==> config.mk <==
export PLATFORM = ihp-sg13g2
export DESIGN_NAME = ex_unit
export DESIGN_NICKNAME = d
export VERILOG_FILES = /design/src/rtl/rvcpu_pkg.sv /design/src/rtl/alu_comb.sv /design/src/rtl/ex_unit.sv
export SDC_FILE = /design/constraint.sdc
export NUM_CORES = 1
export LEC_CHECK = 0
export ABC_CLOCK_PERIOD_IN_PS = 3190
export BUFFER_PORTS_ARGS = -buffer_cell sg13g2_buf_2
export CAP_MARGIN = 0
export CORE_MARGIN = 22
export CORE_UTILIZATION = 33
export DETAILED_ROUTE_END_ITERATION = 12
export MAX_ROUTING_LAYER = Metal4
export PLACE_DENSITY = 0.46
export SLEW_MARGIN = 10
export SYNTH_ARGS = -nofsm -noshare
export SYNTH_HDL_FRONTEND = slang
export SYNTH_SLANG_ARGS = --single-unit
==> constraint.sdc <==
create_clock -name clk -period 3.19 [get_ports clk]
set_clock_uncertainty 0.1 [all_clocks]
set_input_delay 0.1595 -clock clk [delete_from_list [all_inputs] [get_ports clk]]
set_output_delay 0.1595 -clock clk [all_outputs]
set_load 0.05 [all_outputs]
==> src/rtl/rvcpu_pkg.sv <==
// Shared types for the rvcpu execute stage: ALU opcodes, flag/compare bundles and EX FSM states.
package rvcpu;

  typedef enum logic [2:0] {
    AluAdd = 3'd0,
    AluSll = 3'd1,
    AluSlt = 3'd2,
    AluXor = 3'd3,
    AluSrl = 3'd4,
    AluSra = 3'd5,
    AluOr  = 3'd6,
    AluAnd = 3'd7
  } alu_op_t;

  typedef struct packed {
    logic negative;
    logic zero;
    logic overflow;
    logic carry;
  } alu_flags_t;

  typedef struct packed {
    logic equal;
    logic less_than;
  } cmp_t;

  typedef enum logic {
    IDLE  = 1'b0,
    SHIFT = 1'b1
  } ex_state_t;

  function automatic logic is_shift_op(alu_op_t op);
    return (op == AluSll) || (op == AluSrl) || (op == AluSra);
  endfunction

endpackage

==> src/rtl/alu_comb.sv <==
// Single-cycle ALU: add/sub, logic ops, slt/sltu, plus flag and compare generation.
module alu_comb
  import rvcpu::*;
#(
  parameter int unsigned XLEN = 32
) (
  input  alu_op_t          op,
  input  logic             mod,
  input  logic [XLEN-1:0]  a,
  input  logic [XLEN-1:0]  b,
  output logic [XLEN-1:0]  result,
  output alu_flags_t       flags,
  output cmp_t             cmp
);

  logic [XLEN-1:0] b_eff;
  logic [XLEN-1:0] sum;
  logic            sum_carry;
  logic            sum_ovf;
  logic            is_add;
  logic            use_unsigned;
  logic            less_than;

  assign is_add = (op == AluAdd);
  // Subtract is a + ~b + 1, so carry out means "no borrow".
  assign b_eff  = (is_add && mod) ? ~b : b;
  assign {sum_carry, sum} = {1'b0, a} + {1'b0, b_eff} + {{XLEN{1'b0}}, is_add & mod};
  assign sum_ovf = (a[XLEN-1] == b_eff[XLEN-1]) && (sum[XLEN-1] != a[XLEN-1]);

  assign use_unsigned = (op == AluSlt) && mod;
  assign less_than    = use_unsigned ? (a < b) : ($signed(a) < $signed(b));

  always_comb begin
    result = a;
    case (op)
      AluAdd:  result = sum;
      AluSlt:  result = {{(XLEN-1){1'b0}}, less_than};
      AluXor:  result = a ^ b;
      AluOr:   result = a | b;
      AluAnd:  result = a & b;
      // Shift ops only reach here with a zero shift amount: pass a through.
      default: result = a;
    endcase
  end

  always_comb begin
    flags.negative = result[XLEN-1];
    flags.zero     = (result == '0);
    flags.overflow = is_add & sum_ovf;
    flags.carry    = is_add & sum_carry;
  end

  assign cmp.equal     = (a == b);
  assign cmp.less_than = less_than;

endmodule

==> src/rtl/ex_unit.sv <==
// Execute unit: single-cycle ALU ops plus a bit-serial shifter, with a registered
// valid/ready result stage.
module ex_unit
  import rvcpu::*;
#(
  parameter int unsigned XLEN = 32
) (
  input  logic            clk,
  input  logic            rst_n,
  input  logic            in_valid,
  output logic            in_ready,
  input  alu_op_t         in_op,
  input  logic            in_mod,
  input  logic [XLEN-1:0] in_a,
  input  logic [XLEN-1:0] in_b,
  input  logic            in_flush,
  output logic            out_valid,
  input  logic            out_ready,
  output logic [XLEN-1:0] out_result,
  output alu_flags_t      out_flags,
  output cmp_t            out_cmp,
  output logic            busy
);

  localparam int unsigned ShW = $clog2(XLEN);
  localparam logic [ShW-1:0] CountOne = ShW'(1);

  ex_state_t       state_q, state_d;
  logic [ShW-1:0]  count_q, count_d;
  logic [XLEN-1:0] shreg_q, shreg_d;
  alu_op_t         shop_q, shop_d;
  cmp_t            cmp_pend_q, cmp_pend_d;
  logic            out_valid_q, out_valid_d;
  logic [XLEN-1:0] result_q, result_d;
  alu_flags_t      flags_q, flags_d;
  cmp_t            cmp_q, cmp_d;

  logic [XLEN-1:0] alu_result;
  alu_flags_t      alu_flags;
  cmp_t            alu_cmp;
  logic [ShW-1:0]  shamt;
  logic            long_shift;
  logic            accept;
  logic [XLEN-1:0] shift_next;
  alu_flags_t      shift_flags;

  alu_comb #(
    .XLEN(XLEN)
  ) u_alu (
    .op    (in_op),
    .mod   (in_mod),
    .a     (in_a),
    .b     (in_b),
    .result(alu_result),
    .flags (alu_flags),
    .cmp   (alu_cmp)
  );

  assign shamt      = in_b[ShW-1:0];
  assign long_shift = is_shift_op(in_op) && (shamt != '0);
  assign in_ready   = (state_q == IDLE) && !in_flush && (!out_valid_q || out_ready);
  assign accept     = in_valid && in_ready;
  assign busy       = (state_q == SHIFT);

  always_comb begin
    shift_next = {shreg_q[XLEN-2:0], 1'b0};
    case (shop_q)
      AluSrl:  shift_next = {1'b0, shreg_q[XLEN-1:1]};
      AluSra:  shift_next = {shreg_q[XLEN-1], shreg_q[XLEN-1:1]};
      default: shift_next = {shreg_q[XLEN-2:0], 1'b0};
    endcase
  end

  always_comb begin
    shift_flags.negative = shift_next[XLEN-1];
    shift_flags.zero     = (shift_next == '0);
    shift_flags.overflow = 1'b0;
    shift_flags.carry    = 1'b0;
  end

  always_comb begin
    state_d     = state_q;
    count_d     = count_q;
    shreg_d     = shreg_q;
    shop_d      = shop_q;
    cmp_pend_d  = cmp_pend_q;
    out_valid_d = out_valid_q;
    result_d    = result_q;
    flags_d     = flags_q;
    cmp_d       = cmp_q;
    if (in_flush) begin
      state_d     = IDLE;
      count_d     = '0;
      out_valid_d = 1'b0;
    end else begin
      if (out_valid_q && out_ready) out_valid_d = 1'b0;
      unique case (state_q)
        IDLE: begin
          if (accept) begin
            if (long_shift) begin
              // Compare result is captured now; it is published with the shift result.
              shreg_d    = in_a;
              count_d    = shamt;
              shop_d     = in_op;
              cmp_pend_d = alu_cmp;
              state_d    = SHIFT;
            end else begin
              result_d    = alu_result;
              flags_d     = alu_flags;
              cmp_d       = alu_cmp;
              out_valid_d = 1'b1;
            end
          end
        end
        SHIFT: begin
          shreg_d = shift_next;
          count_d = count_q - CountOne;
          if (count_q == CountOne) begin
            result_d    = shift_next;
            flags_d     = shift_flags;
            cmp_d       = cmp_pend_q;
            out_valid_d = 1'b1;
            state_d     = IDLE;
          end
        end
        default: state_d = IDLE;
      endcase
    end
  end

  always_ff @(posedge clk or negedge rst_n) begin
    if (!rst_n) begin
      state_q     <= IDLE;
      count_q     <= '0;
      shreg_q     <= '0;
      shop_q      <= AluAdd;
      cmp_pend_q  <= '0;
      out_valid_q <= 1'b0;
      result_q    <= '0;
      flags_q     <= '0;
      cmp_q       <= '0;
    end else begin
      state_q     <= state_d;
      count_q     <= count_d;
      shreg_q     <= shreg_d;
      shop_q      <= shop_d;
      cmp_pend_q  <= cmp_pend_d;
      out_valid_q <= out_valid_d;
      result_q    <= result_d;
      flags_q     <= flags_d;
      cmp_q       <= cmp_d;
    end
  end

  assign out_valid  = out_valid_q;
  assign out_result = result_q;
  assign out_flags  = flags_q;
  assign out_cmp    = cmp_q;

endmodule

# Word-level counts from Yosys, hierarchy flattened
# Cells that the tools add are included.
# word_totals
input_bits	73
output_inout_bits	41
word_cells	102
register_bits	82
# op_classes
add_sub_neg	3
bitwise	9
n_eq_ne	19
mux	34
n_reduce_logical	21
order_cmp	2
# ops
cell	count
$mux 32	6
$pmux 32 s2	3
$pmux 32 s5	1
$logic_not 32->1	2
$lt 32x32->1	2
$add 32x32->33	1
$add 33x1->33	1
$and 32x32->32	1
$eq 32x32->1	1
$not 32->32	1
$or 32x32->32	1
$xor 32x32->32	1
$eq 3x3->1 const B	6
$mux 5	3
$mux 4	3
$mux 1	10
$pmux 5 s2	1
$logic_and 1x1->1	8
$pmux 4 s2	1
$reduce_and 4->1	2
$eq 3x2->1 const B	2
$mux 2	3
$ne 2x2->1 const B	3
$ne 3x3->1 const B	2
other kinds (16)	23

# Logic depth before layout (Yosys ltp)
# Gate-level depths: netlist of run 1.
# logic_depth
ltp_word	11
depth_mapped	25
ltp_nobuf	18

# Hierarchy
# Synthesis of run 1 repeated with hierarchy kept, for this count alone.
# unflattened
hier_cells	1662
hier_area_um2	19833.2
# modules_own_cells
mod	instances	area_each_um2	seq_area_each_um2	cells_per_inst
alu_comb	1	11702.8	0.0	1214
ex_unit	1	8130.3	4017.1	448

# Worst setup path after synthesis of run 1
# OpenSTA, ideal clock, no wires.
# synth_path
kind	input -> register
start	in in_op[2]
end	reg flags_q (netlist bit out_flags[2])
path_slack_ns	0.271
n_path_buf	7
setup_time_ns	0.119
cell_stages	25
required_time_ns	2.971
arrival_time_ns	2.700
path_cell_list	buf_8 > or2_1 > buf_2 > buf_8 > or3_1 > buf_1 > or2_1 > a221oi_1 > buf_1 > and3_1 > a221oi_1 > buf_2 > o21ai_1 > nand4_1 > a21o_1 > a22oi_1 > nor3_2 > or3_1 > nand4_1 > buf_2 > o21ai_1 > a221oi_1 > xnor2_1 > nand2_2 > a21o_1
# synth_between
elab_chain_cells	10
elab_cells_between_ends	25
cone_classes	add/sub: 2; eq/ne: 8; mux: 6; bitwise: 1; reduce/logical: 8
# synth_lines
element	line_no	text
start, declared	ex_unit.sv:12	input alu_op_t in_op,
$logic_not 3->1	alu_comb.sv:24, alu_comb.sv:35	
$logic_and 1x1->1	alu_comb.sv:26	assign b_eff = (is_add && mod) ? ~b : b;
$mux 32	alu_comb.sv:26	
$add 32x32->33	alu_comb.sv:27	assign {sum_carry, sum} = {1'b0, a} + {1'b0, b_eff} + {{XLEN{1'b0}}, is_add & mod};
$add 33x1->33	alu_comb.sv:27	
$pmux 32 s5	alu_comb.sv:35	case (op)
$logic_not 32->1	alu_comb.sv:48	flags.zero = (result == '0);
$mux 4	ex_unit.sv:100	if (long_shift) begin
$mux 4	ex_unit.sv:99	if (accept) begin
$pmux 4 s2	ex_unit.sv:97	unique case (state_q)
end signal, assigned	ex_unit.sv:150	flags_q <= flags_d;
end, declared	ex_unit.sv:35	alu_flags_t flags_q, flags_d;
# Several ways; a longest one is shown, not always the timed one. The select of a mux whose other input is x is not followed.
# A chain may end at the register's enable or synchronous reset.

# Final worst setup path of run 1
# layout_path
start	in in_mod
end	reg flags_q (netlist bit out_flags[2])
# layout_between
elab_chain_cells	9
elab_cells_between_ends	12
cone_classes	add/sub: 2; mux: 6; bitwise: 1; reduce/logical: 3
# layout_lines
element	line_no	text
start, declared	ex_unit.sv:13	input logic in_mod,
$logic_and 1x1->1	alu_comb.sv:26	
$mux 32	alu_comb.sv:26	
$add 32x32->33	alu_comb.sv:27	
$add 33x1->33	alu_comb.sv:27	
$pmux 32 s5 (*)	alu_comb.sv:35	
$logic_not 32->1 (*)	alu_comb.sv:48	
$mux 4 (*)	ex_unit.sv:100	
$mux 4 (*)	ex_unit.sv:99	
$pmux 4 s2 (*)	ex_unit.sv:97	
# Every way passes the cells marked *; elsewhere a longest branch is shown, timed or not. The select of a mux whose other input is x is not followed.

==> results of run 1 <==
-- cells by family after synthesis --
logic type / Yosys count / share of synthesized area (%)
AO/OA/AOI/OAI: 526 / 26.7
XOR/XNOR: 117 / 8.66
buffers and inverters: 288 / 11.5
flip-flops: 81 / 20.2
multiplexers: 19 / 1.86
AND/OR/NAND/NOR: 703 / 31.1
-- synthesized netlist by cell type, drive strengths merged --
library cell and n:
a21o 27, and3 18, nand2 223, mux2 18, nand3 68, nor4 28, a22oi 38, or2 26
inv 64, a221oi 49, nor2b 24, nand3b 8, nor2 136, or4 5, a21oi 145, nor3 51
dfrbpq 81, nand4 21, and4 5, o21ai 267, mux4 1, xnor2 92, nand2b 39, xor2 25
buf 224, or3 14, and2 37
-- sequential cells by signal (all words and copies together), names as in the netlist --
signal and flops:
out_result 32, shop_q 3, cmp_pend_q 2, busy 1, count_q 5, out_valid 1
out_flags 3, out_cmp 2, shreg_q 32
-- worst register-to-register path: cells and delay by family (launching register included) --
family	cells	stage delay [ns]
simple gates	5	1.10
buf+inv	1	0.22
mux	1	0.19
flops	1	0.19
compound gates	2	0.13
-- power groups by stage --
| stage | clock, mW | combinational (mW) | sequential, mW |
|---|---|---|---|
| global route | 1.17 | 1.94 | 1.97 |
| floorplan | 0 | 0.970 | 2.13 |
| CTS | 1.13 | 1.75 | 1.94 |
| global placement | 0 | 1.74 | 1.96 |
| finish | 1.11 | 1.77 | 1.94 |
| detailed placement | 0 | 1.75 | 1.95 |
-- path summary, 6_finish.rpt --
check / startpoint / end / slack, ns / cells past startpoint
worst min-delay path: out_ready / out_valid / 0.01 / 3
min in group asynchronous: rst_n / shreg_q[0] / 0.38 / 2
worst max register to register: shop_q[2] / out_flags[2] / 1.14 / 9
worst min register to register: out_result[28] / out_result[28] / 0.18 / 2
worst max-delay path: in_mod / out_flags[2] / 0.09 / 23
max in group asynchronous: rst_n / shreg_q[24] / 1.81 / 5
-- area by class of cell --
type / instances / area, um^2
fill: 4053 / 36000
timing repair buffer: 512 / 4240
clock inverter: 15 / 81.6
inverter: 64 / 348
clock buffer: 17 / 749
sequential: 81 / 3970
multi-input combinational: 1365 / 13500
-- per-layer routing --
| layer | vias to the layer above | wire length, um | track usage, % |
|---|---|---|---|
| Metal1 | 6634 | - | - |
| Metal3 | 231 | 30600 | 17.3 |
| Metal5 | - | 0 | - |
| Metal2 | 6013 | 27400 | 20.4 |
| Metal4 | 0 | 1560 | 0.127 |
-- timing repair --
item / CTS / global route
endpoints found under the hold margin: 6 / 3
setup buffers: 0 / 13
hold buffers: 2 / 1
setup endpoints to repair: 0 / 7
gates resized for setup: 0 / 21
==> impl_metrics.tcl, run 1 <==
set metrics [dict create \
    status "finished, violations left" \
    violations "fanout limit" \
    finalCritPeriodShare_pct 97.2 \
    die_h_um 288 \
    htreeDepth 4 \
    cp.buffers_inverters 5 \
    gp_congestion 0.656 \
    ys_warn_count 1 \
    overflow 0 \
    antenna_found_initial 0 \
    p_per_area_mw_per_mm2 211 \
    final-instance-count-excl-fill 2054 \
    vdd_drop_max_mv 4.89 \
    postRouteAntennaNets 0 \
    die_w_um 288 \
    firstDrtPassIters 5 \
    final_nets 2114 \
    hpwl_um 50600 \
    p_leak_nw 2320 \
    root_buffer "buf_8" \
    rsz0062_at_grt "true" \
    slowest_stage "a221oi_1" \
    setup_viol 0 \
    synth_cells 1734 \
    antenna_cells 0 \
    postPlaceCellArea_mm2 0.0218 \
    synth.distinct_cells 36 \
    final_util_pct 38.9 \
    cts.sinks 81 \
    hp-class "in2reg" \
    synth_nets 1807 \
    clock_latency_ns 0.30 \
    grtUsageTotal_pct 13.0 \
    critPathMaxFanout 4 \
    drive_gt1_share_pct 10.2 \
    tightest_slew_ns 0.505 \
    yosysSeqAreaShare_pct 20.2 \
    grt_pass1_wl_um 89900 \
    areaGrowthSynthToFinish_pct 16.6 \
    crit_required_ns 3.27 \
    worst_hold_slack_ns 0.0129 \
    intPower_mw 3.19 \
    synth_area_mm2 0.0196 \
    drv_fanout 1 \
    combPwrFrac_pct 36.7 \
    viasPerCell 6.27 \
    layout_common_cells "344 x buf_1, 267 x o21ai_1, 220 x nand2_1, 148 x buf_2, 138 x a21oi_1" \
    worst_path_dominant_cell_family "compound AO/OA/AOI/OAI gates" \
    clkPwrFrac_pct 23.1 \
    netlist.area_leader.share_pct 20.2 \
    period_minus_slack_ns 3.10 \
    taps 0 \
    tritoncts "built" \
    fmax_mhz 322 \
    ys_top_cells_by_area "dfrbpq_1 20%, o21ai_1 12%, nand2_1 8.2%, xnor2_1 6.8%, a21oi_1 6.4%" \
    row_count 64 \
    layout_commonest_cell "buf_1" \
    avgSynthCellArea_um2 11.3 \
    cp-end-kind "flop" \
    cpMostUsedCell "a221oi_1" \
    grt_pass1_vias 13200 \
    drtIter0Drc 658 \
    clkTransAtPathRegs_ns 0.03 \
    dp.cells 2007 \
    slew_viol_final 0 \
    worstPathCellList "buf_2 > nor2b_2 > nand2_2 > a221oi_1 > a21oi_2 > o21ai_1 > buf_2 > a21oi_1 > a221oi_1 > buf_1 > a21o_1 > a221oi_1 > buf_1 > a21oi_1 > o21ai_1 > a21o_1 > a221oi_1 > buf_2 > nand4_1 > or4_1 > nor4_2 > and3_1 > a21o_1" \
    wl_per_cell_um 29.0 \
    cts_buffer_depth 2 \
    swShare_pct 33.7 \
    place_worst_setup_slack_ns -0.232 \
    synth_top_area_cell "dfrbpq_1" \
    port_buffers 113 \
    hold_violations 0 \
    p_switching_mw 1.63 \
    drv_cap 0 \
    p_seq_share_pct 40.2 \
    core_area_mm2 0.0589 \
    dieArea_mm2 0.0828 \
    crit_type "in2reg" \
    cp.arrival_ns 3.18 \
    drc_errors 0 \
    setup_ws_ns 0.0882 \
    wl_um 59500 \
    ios 114 \
    cpPeakStageDelay_ns 0.25 \
    cts_made_buffers 17 \
    slew_headroom_pct 79.9 \
    cp-start-kind "input port" \
    start_util_pct 33.3 \
    yosys_register_bits 81 \
    num_vias 12900 \
    tns_ns 0 \
    design_area_mm2 0.0229 \
    grt_max_degree 17 \
    p_total_mw 4.82 \
]
(Power assumes the default switching activity.)
==> inputs of run 2 (changes only) <==
- BUFFER_PORTS_ARGS: -buffer_cell sg13g2_buf_2 -> default
- DONT_BUFFER_PORTS: default -> 1
- PLACE_DENSITY: 0.46 -> 0.43
==> run 2 against run 1 <==
  * The flow still finishes with violations (fanout limit)
  * Cell count fell by 9.2%
  * Critical path depth up 1
  * Worst hold slack improved by 0.016 ns
  * Non-clock buffer count fell by 196
  * Total power is 4.1% lower
  * Worst setup slack better by 0.084 ns
  * Count of clock-buffer cells in the layout is the same
  * Sequential power increased by 14%
  * Flip-flop and latch count unchanged
  * Register-to-register slack got worse by 0.17 ns
  * Via count decreased by 3.3%
  * Critical path type unchanged
==> impl_metrics.tcl, run 2 (synthesized netlist as in run 1, its figures left out) <==
set metrics [dict create \
    dp.cells 1758 \
    status "finished, violations left" \
    cp.arrival_ns 3.10 \
    metal2_length_um 28900 \
    slew_viol_final 0 \
    postRouteAntennaNets 0 \
    metal3_length_um 31300 \
    vdd_drop_max_mv 5.60 \
    critPathMaxFanout 19 \
    ios 114 \
    tritoncts "built" \
    dieArea_mm2 0.0828 \
    root_buffer "buf_8" \
    overflow 0 \
    cpPeakStageDelay_ns 0.22 \
    cp-end-kind "flop" \
    final-instance-count-excl-fill 1865 \
    viasPerCell 6.68 \
    die_h_um 288 \
    core_area_mm2 0.0589 \
    grt_pass1_vias 12500 \
    layout_commonest_cell "o21ai_1" \
    firstDrtPassIters 4 \
    slowest_stage "or4_1" \
    hold_violations 0 \
    start_util_pct 33.3 \
    final_nets 1918 \
    cts.sinks 81 \
    tightest_slew_ns 0.521 \
    taps 0 \
    cts_made_buffers 17 \
    fmax_mhz 331 \
    htreeDepth 4 \
    grt_pass1_wl_um 90600 \
    layout_common_cells "267 x o21ai_1, 235 x buf_1, 221 x nand2_1, 137 x a21oi_1, 134 x nor2_1" \
    postPlaceCellArea_mm2 0.0197 \
    cp.buffers_inverters 6 \
    slew_headroom_pct 79.2 \
    areaGrowthSynthToFinish_pct 9.42 \
    clock_latency_ns 0.30 \
    grtUsageTotal_pct 13.4 \
    metal4_length_um 1470 \
    drv_cap 0 \
    grt_max_degree 57 \
    hpwl_um 47900 \
    cts_buffer_depth 2 \
    period_minus_slack_ns 3.02 \
    rsz0062_at_grt "true" \
    worstPathCellList "nor2b_2 > buf_2 > nand3_1 > and3_1 > or3_1 > o21ai_1 > buf_2 > buf_1 > nand2_1 > a221oi_1 > buf_2 > a21o_1 > a221oi_1 > buf_2 > a21oi_2 > o21ai_1 > a21o_1 > a221oi_1 > buf_2 > nand4_1 > or4_1 > nor4_2 > and3_1 > a21o_1" \
    num_vias 12500 \
    port_buffers 0 \
    wl_um 61600 \
    p_leak_nw 2400 \
    design_area_mm2 0.0215 \
    drtIter0Drc 846 \
    wl_per_cell_um 33.0 \
    num-fill-cells 4042 \
    finalCritPeriodShare_pct 94.6 \
    drc_errors 0 \
    p_per_area_mw_per_mm2 215 \
    gp_congestion 0.608 \
    cp-start-kind "input port" \
    crit_required_ns 3.27 \
    violations "fanout limit" \
    cpMostUsedCell "buf_2" \
    drive_gt1_share_pct 4.36 \
    clkTransAtPathRegs_ns 0.03 \
    row_count 64 \
    antenna_found_initial 0 \
    die_w_um 288 \
    setup_viol 0 \
    worst_path_dominant_cell_family "simple AND/OR/NAND/NOR gates" \
    hp-class "in2reg" \
    drv_fanout 1 \
    crit_type "in2reg" \
]
run 2: cell count changes in the layout (fill, tap and decap cells not counted), moves of 2 or more:
cell | before | now
dlygate4sd3_1 | 3 | 39
antennanp | 0 | 7
buf_4 | 5 | 7
buf_2 | 148 | 29
nor4_1 | 18 | 22
buf_1 | 344 | 235
buf_8 | 13 | 7
nor4_2 | 10 | 6
run 2: cell type report:
| class | count | area [um^2] | area share [%] |
|---|---|---|---|
| Antenna cell | 7 | 38.1 | 0.177 |
| Clock buffer | 17 | 749 | 3.49 |
| Clock inverter | 15 | 81.6 | 0.380 |
| Inverter | 64 | 348 | 1.62 |
| Multi-Input combinational cell | 1365 | 13400 | 62.6 |
| Sequential cell | 81 | 3970 | 18.5 |
| Timing Repair Buffer | 316 | 2850 | 13.3 |
run 2: metal layers:
layer / global-route usage (%) / up-vias / part of all wire, %
Metal1: - / 6249 / -
Metal2: 21.6 / 5953 / 47
Metal3: 17.4 / 249 / 51
Metal4: 0 / 0 / 2.4
Metal5: - / - / 0
run 2: what timing repair did:
action,in CTS,in global routing
setup endpoints to repair,0,5
hold buffers,39,0
gates resized for setup,0,8
hold endpoints to repair,96,0
setup buffers,0,16
run 2: worst paths after layout:
path	endpoint	slack [ns]	cells after the start	from
max	out_flags[2]	0.17	24	in_mod
min	out_flags[1]	0.03	2	in_valid
max reg2reg	count_q[0]	0.97	9	busy
min reg2reg	cmp_pend_q[0]	0.18	2	cmp_pend_q[0]
max in group asynchronous	out_result[0]	1.74	5	rst_n
min in group asynchronous	shreg_q[30]	0.54	2	rst_n
run 2: report_power, final:
part	internal [mW]	total (mW)	switching (mW)
clock	0.765	1.14	0.371
sequential	1.79	2.22	0.430
combinational	0.541	1.27	0.727
total	3.09	4.62	1.53
run 2: per-stage QoR:
step | total power, mW | hold slack, ns | setup TNS, ns | util [%] | setup slack [ns]
after floorplan | 3.10 | 0.157 | 0 | - | 0.271
after global placement | 3.42 | 0.122 | -0.634 | 33.5 | -0.240
after detailed placement | 3.42 | 0.124 | -0.718 | 33.5 | -0.227
after CTS | 4.63 | 0.0255 | 0 | 36.0 | 0.0705
after global routing | 4.87 | 0.0299 | -0.0493 | 36.4 | -0.0279
final | 4.62 | 0.0284 | 0 | 36.5 | 0.172
==> inputs of run 3 (changes only) <==
- CORE_MARGIN: 22 -> default
==> run 3 against run 2 <==
  * The run still ends with fanout limit unresolved
  * Worst setup slack better by 0.028 ns
  * Cell count down 0.32%
  * Flip-flop and latch count unchanged
  * Count of clock-buffer cells in the layout unchanged
  * Worst hold slack better by 0.013 ns
  * Via count down 1.3%
  * Non-clock buffer count up 1
  * Sequential power about the same
  * Maximum frequency up 0.94%
  * Clock power about the same
  * Die area down 6.2%
  * Critical endpoint unchanged
==> impl_metrics.tcl, run 3 (synthesized netlist as in run 1, its figures left out) <==
set metrics [dict create \
    metal3_length_um 30600 \
    ios 114 \
    fmax_mhz 335 \
    crit_type "in2reg" \
    overflow 0 \
    slew_viol_final 0 \
    violations "fanout limit" \
    period_minus_slack_ns 2.99 \
    drive_gt1_share_pct 3.82 \
    critPathMaxFanout 46 \
    final_nets 1919 \
    root_buffer "buf_8" \
    dp.cells 1769 \
    status "finished, violations left" \
    taps 0 \
    layout_commonest_cell "o21ai_1" \
    row_count 64 \
    wl_per_cell_um 32.6 \
    swShare_pct 32.7 \
    final-instance-count-excl-fill 1859 \
    slowest_stage "a221oi_1" \
    endpoint "out_flags[2]" \
    worst_hold_slack_ns 0.0415 \
    antenna_found_initial 0 \
    clock_latency_ns 0.31 \
    cp-start-kind "input port" \
    wl_um 60600 \
    multi_input_area_mm2 0.0134 \
    die_w_um 279 \
    cp.depth 21 \
    grtUsageTotal_pct 14.0 \
    setup_ws_ns 0.201 \
    r2r-start "busy" \
    intPower_mw 3.09 \
    slew_headroom_pct 77.3 \
    hold_violations 0 \
    drc_errors 0 \
    port_buffers 0 \
    core_area_mm2 0.0589 \
    grt_pass1_vias 12500 \
    p_per_area_mw_per_mm2 215 \
    p_leak_nw 2400 \
    cp.arrival_ns 3.08 \
    start_util_pct 33.3 \
    gp_congestion 0.598 \
    grt_pass1_wl_um 90100 \
    num_vias 12300 \
    layout_common_cells "267 x o21ai_1, 246 x buf_1, 220 x nand2_1, 138 x a21oi_1, 134 x nor2_1" \
    grt_max_degree 64 \
    postRouteAntennaNets 0 \
    vdd_drop_max_mv 10.7 \
    clkPwrFrac_pct 24.5 \
    antenna_cells 0 \
    dieArea_mm2 0.0777 \
    firstDrtPassIters 5 \
    seqCellArea_mm2 0.00397 \
    p_switching_mw 1.50 \
    worst_path_dominant_cell_family "simple AND/OR/NAND/NOR gates" \
    areaGrowthSynthToFinish_pct 9.07 \
    viasPerCell 6.61 \
    worstPathCellList "nor2_2 > buf_2 > buf_1 > nand3_1 > a221oi_1 > or2_1 > nand2_1 > a221oi_1 > a221oi_1 > buf_8 > xnor2_1 > a22oi_1 > nor2_1 > a221oi_1 > nand3_1 > nor4_1 > nand4_1 > or4_1 > nor4_2 > and3_1 > a21o_1" \
    cpPeakStageDelay_ns 0.25 \
    num-fill-cells 4084 \
    finalCritPeriodShare_pct 93.7 \
    p_seq_share_pct 48.0 \
    rrSetupSlack_ns 1.02 \
    cts_made_buffers 17 \
    htreeDepth 4 \
    r2r-end "count_q[1]" \
    cp-end-kind "flop" \
    cts.sinks 81 \
    cpMostUsedCell "a221oi_1" \
    rsz0062_at_grt "true" \
    clkTransAtPathRegs_ns 0.03 \
    place_worst_setup_slack_ns -0.221 \
    drv_fanout 1 \
    metal4_length_um 1560 \
    crit_path_start "in_op[2]" \
    hp-class "in2reg" \
    hpwl_um 47200 \
    crit_required_ns 3.28 \
    tritoncts "built" \
    combPwrFrac_pct 27.5 \
    die_h_um 279 \
    drv_cap 0 \
    tightest_slew_ns 0.568 \
    metal2_length_um 28400 \
    cp.buffers_inverters 3 \
    drtIter0Drc 746 \
    r2r_cells 9 \
    cts_buffer_depth 2 \
    setup_viol 0 \
]
## run 3: cell types whose count changed in the layout (fill, tap and decap cells not counted), moves of 5 or more
cell and delta:
antennanp -7, buf_1 +11, buf_2 -5, buf_4 -6
## run 3: worst min path at each step
| stage | to | cells after the start | from |
|---|---|---|---|
| 2_1_floorplan | busy | 0 | rst_n |
| 3_3_place_gp | count_q[0] | 1 | in_flush |
| 3_5_place_dp | count_q[1] | 1 | in_flush |
| 4_1_cts | out_flags[1] | 2 | in_valid |
| 5_1_grt | out_flags[1] | 2 | in_valid |
| 6_report | out_flags[1] | 2 | in_valid |
## run 3: what timing repair did
item | CTS | global route
setup buffers | 0 | 5
endpoints found under the setup margin | 0 | 7
resized for setup | 0 | 10
hold endpoints to repair | 103 | 0
hold buffers | 39 | 0
## run 3: layer usage
| layer | GRT usage (%) | vias to the layer above | part of all wire [%] |
|---|---|---|---|
| Metal5 | - | - | 0 |
| Metal4 | 0 | 0 | 2.6 |
| Metal3 | 18.3 | 245 | 51 |
| Metal2 | 22.5 | 5804 | 47 |
| Metal1 | - | 6240 | - |
## run 3: power groups by stage
| stage | logic [mW] | registers (mW) | clock network (mW) |
|---|---|---|---|
| finish | 1.26 | 2.21 | 1.13 |
| global route | 1.42 | 2.25 | 1.19 |
| CTS | 1.24 | 2.23 | 1.14 |
| detailed placement | 1.19 | 2.23 | 0 |
| global placement | 1.18 | 2.23 | 0 |
| floorplan | 0.970 | 2.13 | 0 |
## run 3: final cells by class
type	instances	area share, %
clock inverters	15	0.382
inverters	64	1.63
clock buffers	17	3.50
repair buffers	317	13.2
multi-input cells	1365	62.8
flip-flops and latches	81	18.5
## run 3: metrics by stage
| step | util, % | total power [mW] | cell area (um^2) | setup TNS [ns] |
|---|---|---|---|---|
| 6_report | 36.3 | 4.60 | 21400 | 0 |
| 5_1_grt | 36.3 | 4.85 | 21400 | -0.0281 |
| 4_1_cts | 36.0 | 4.61 | 21200 | 0 |
| 3_5_place_dp | 33.5 | 3.42 | 19800 | -1.12 |
| 3_3_place_gp | 33.5 | 3.41 | 19800 | -1.01 |
| 2_1_floorplan | - | 3.10 | 19600 | 0 |
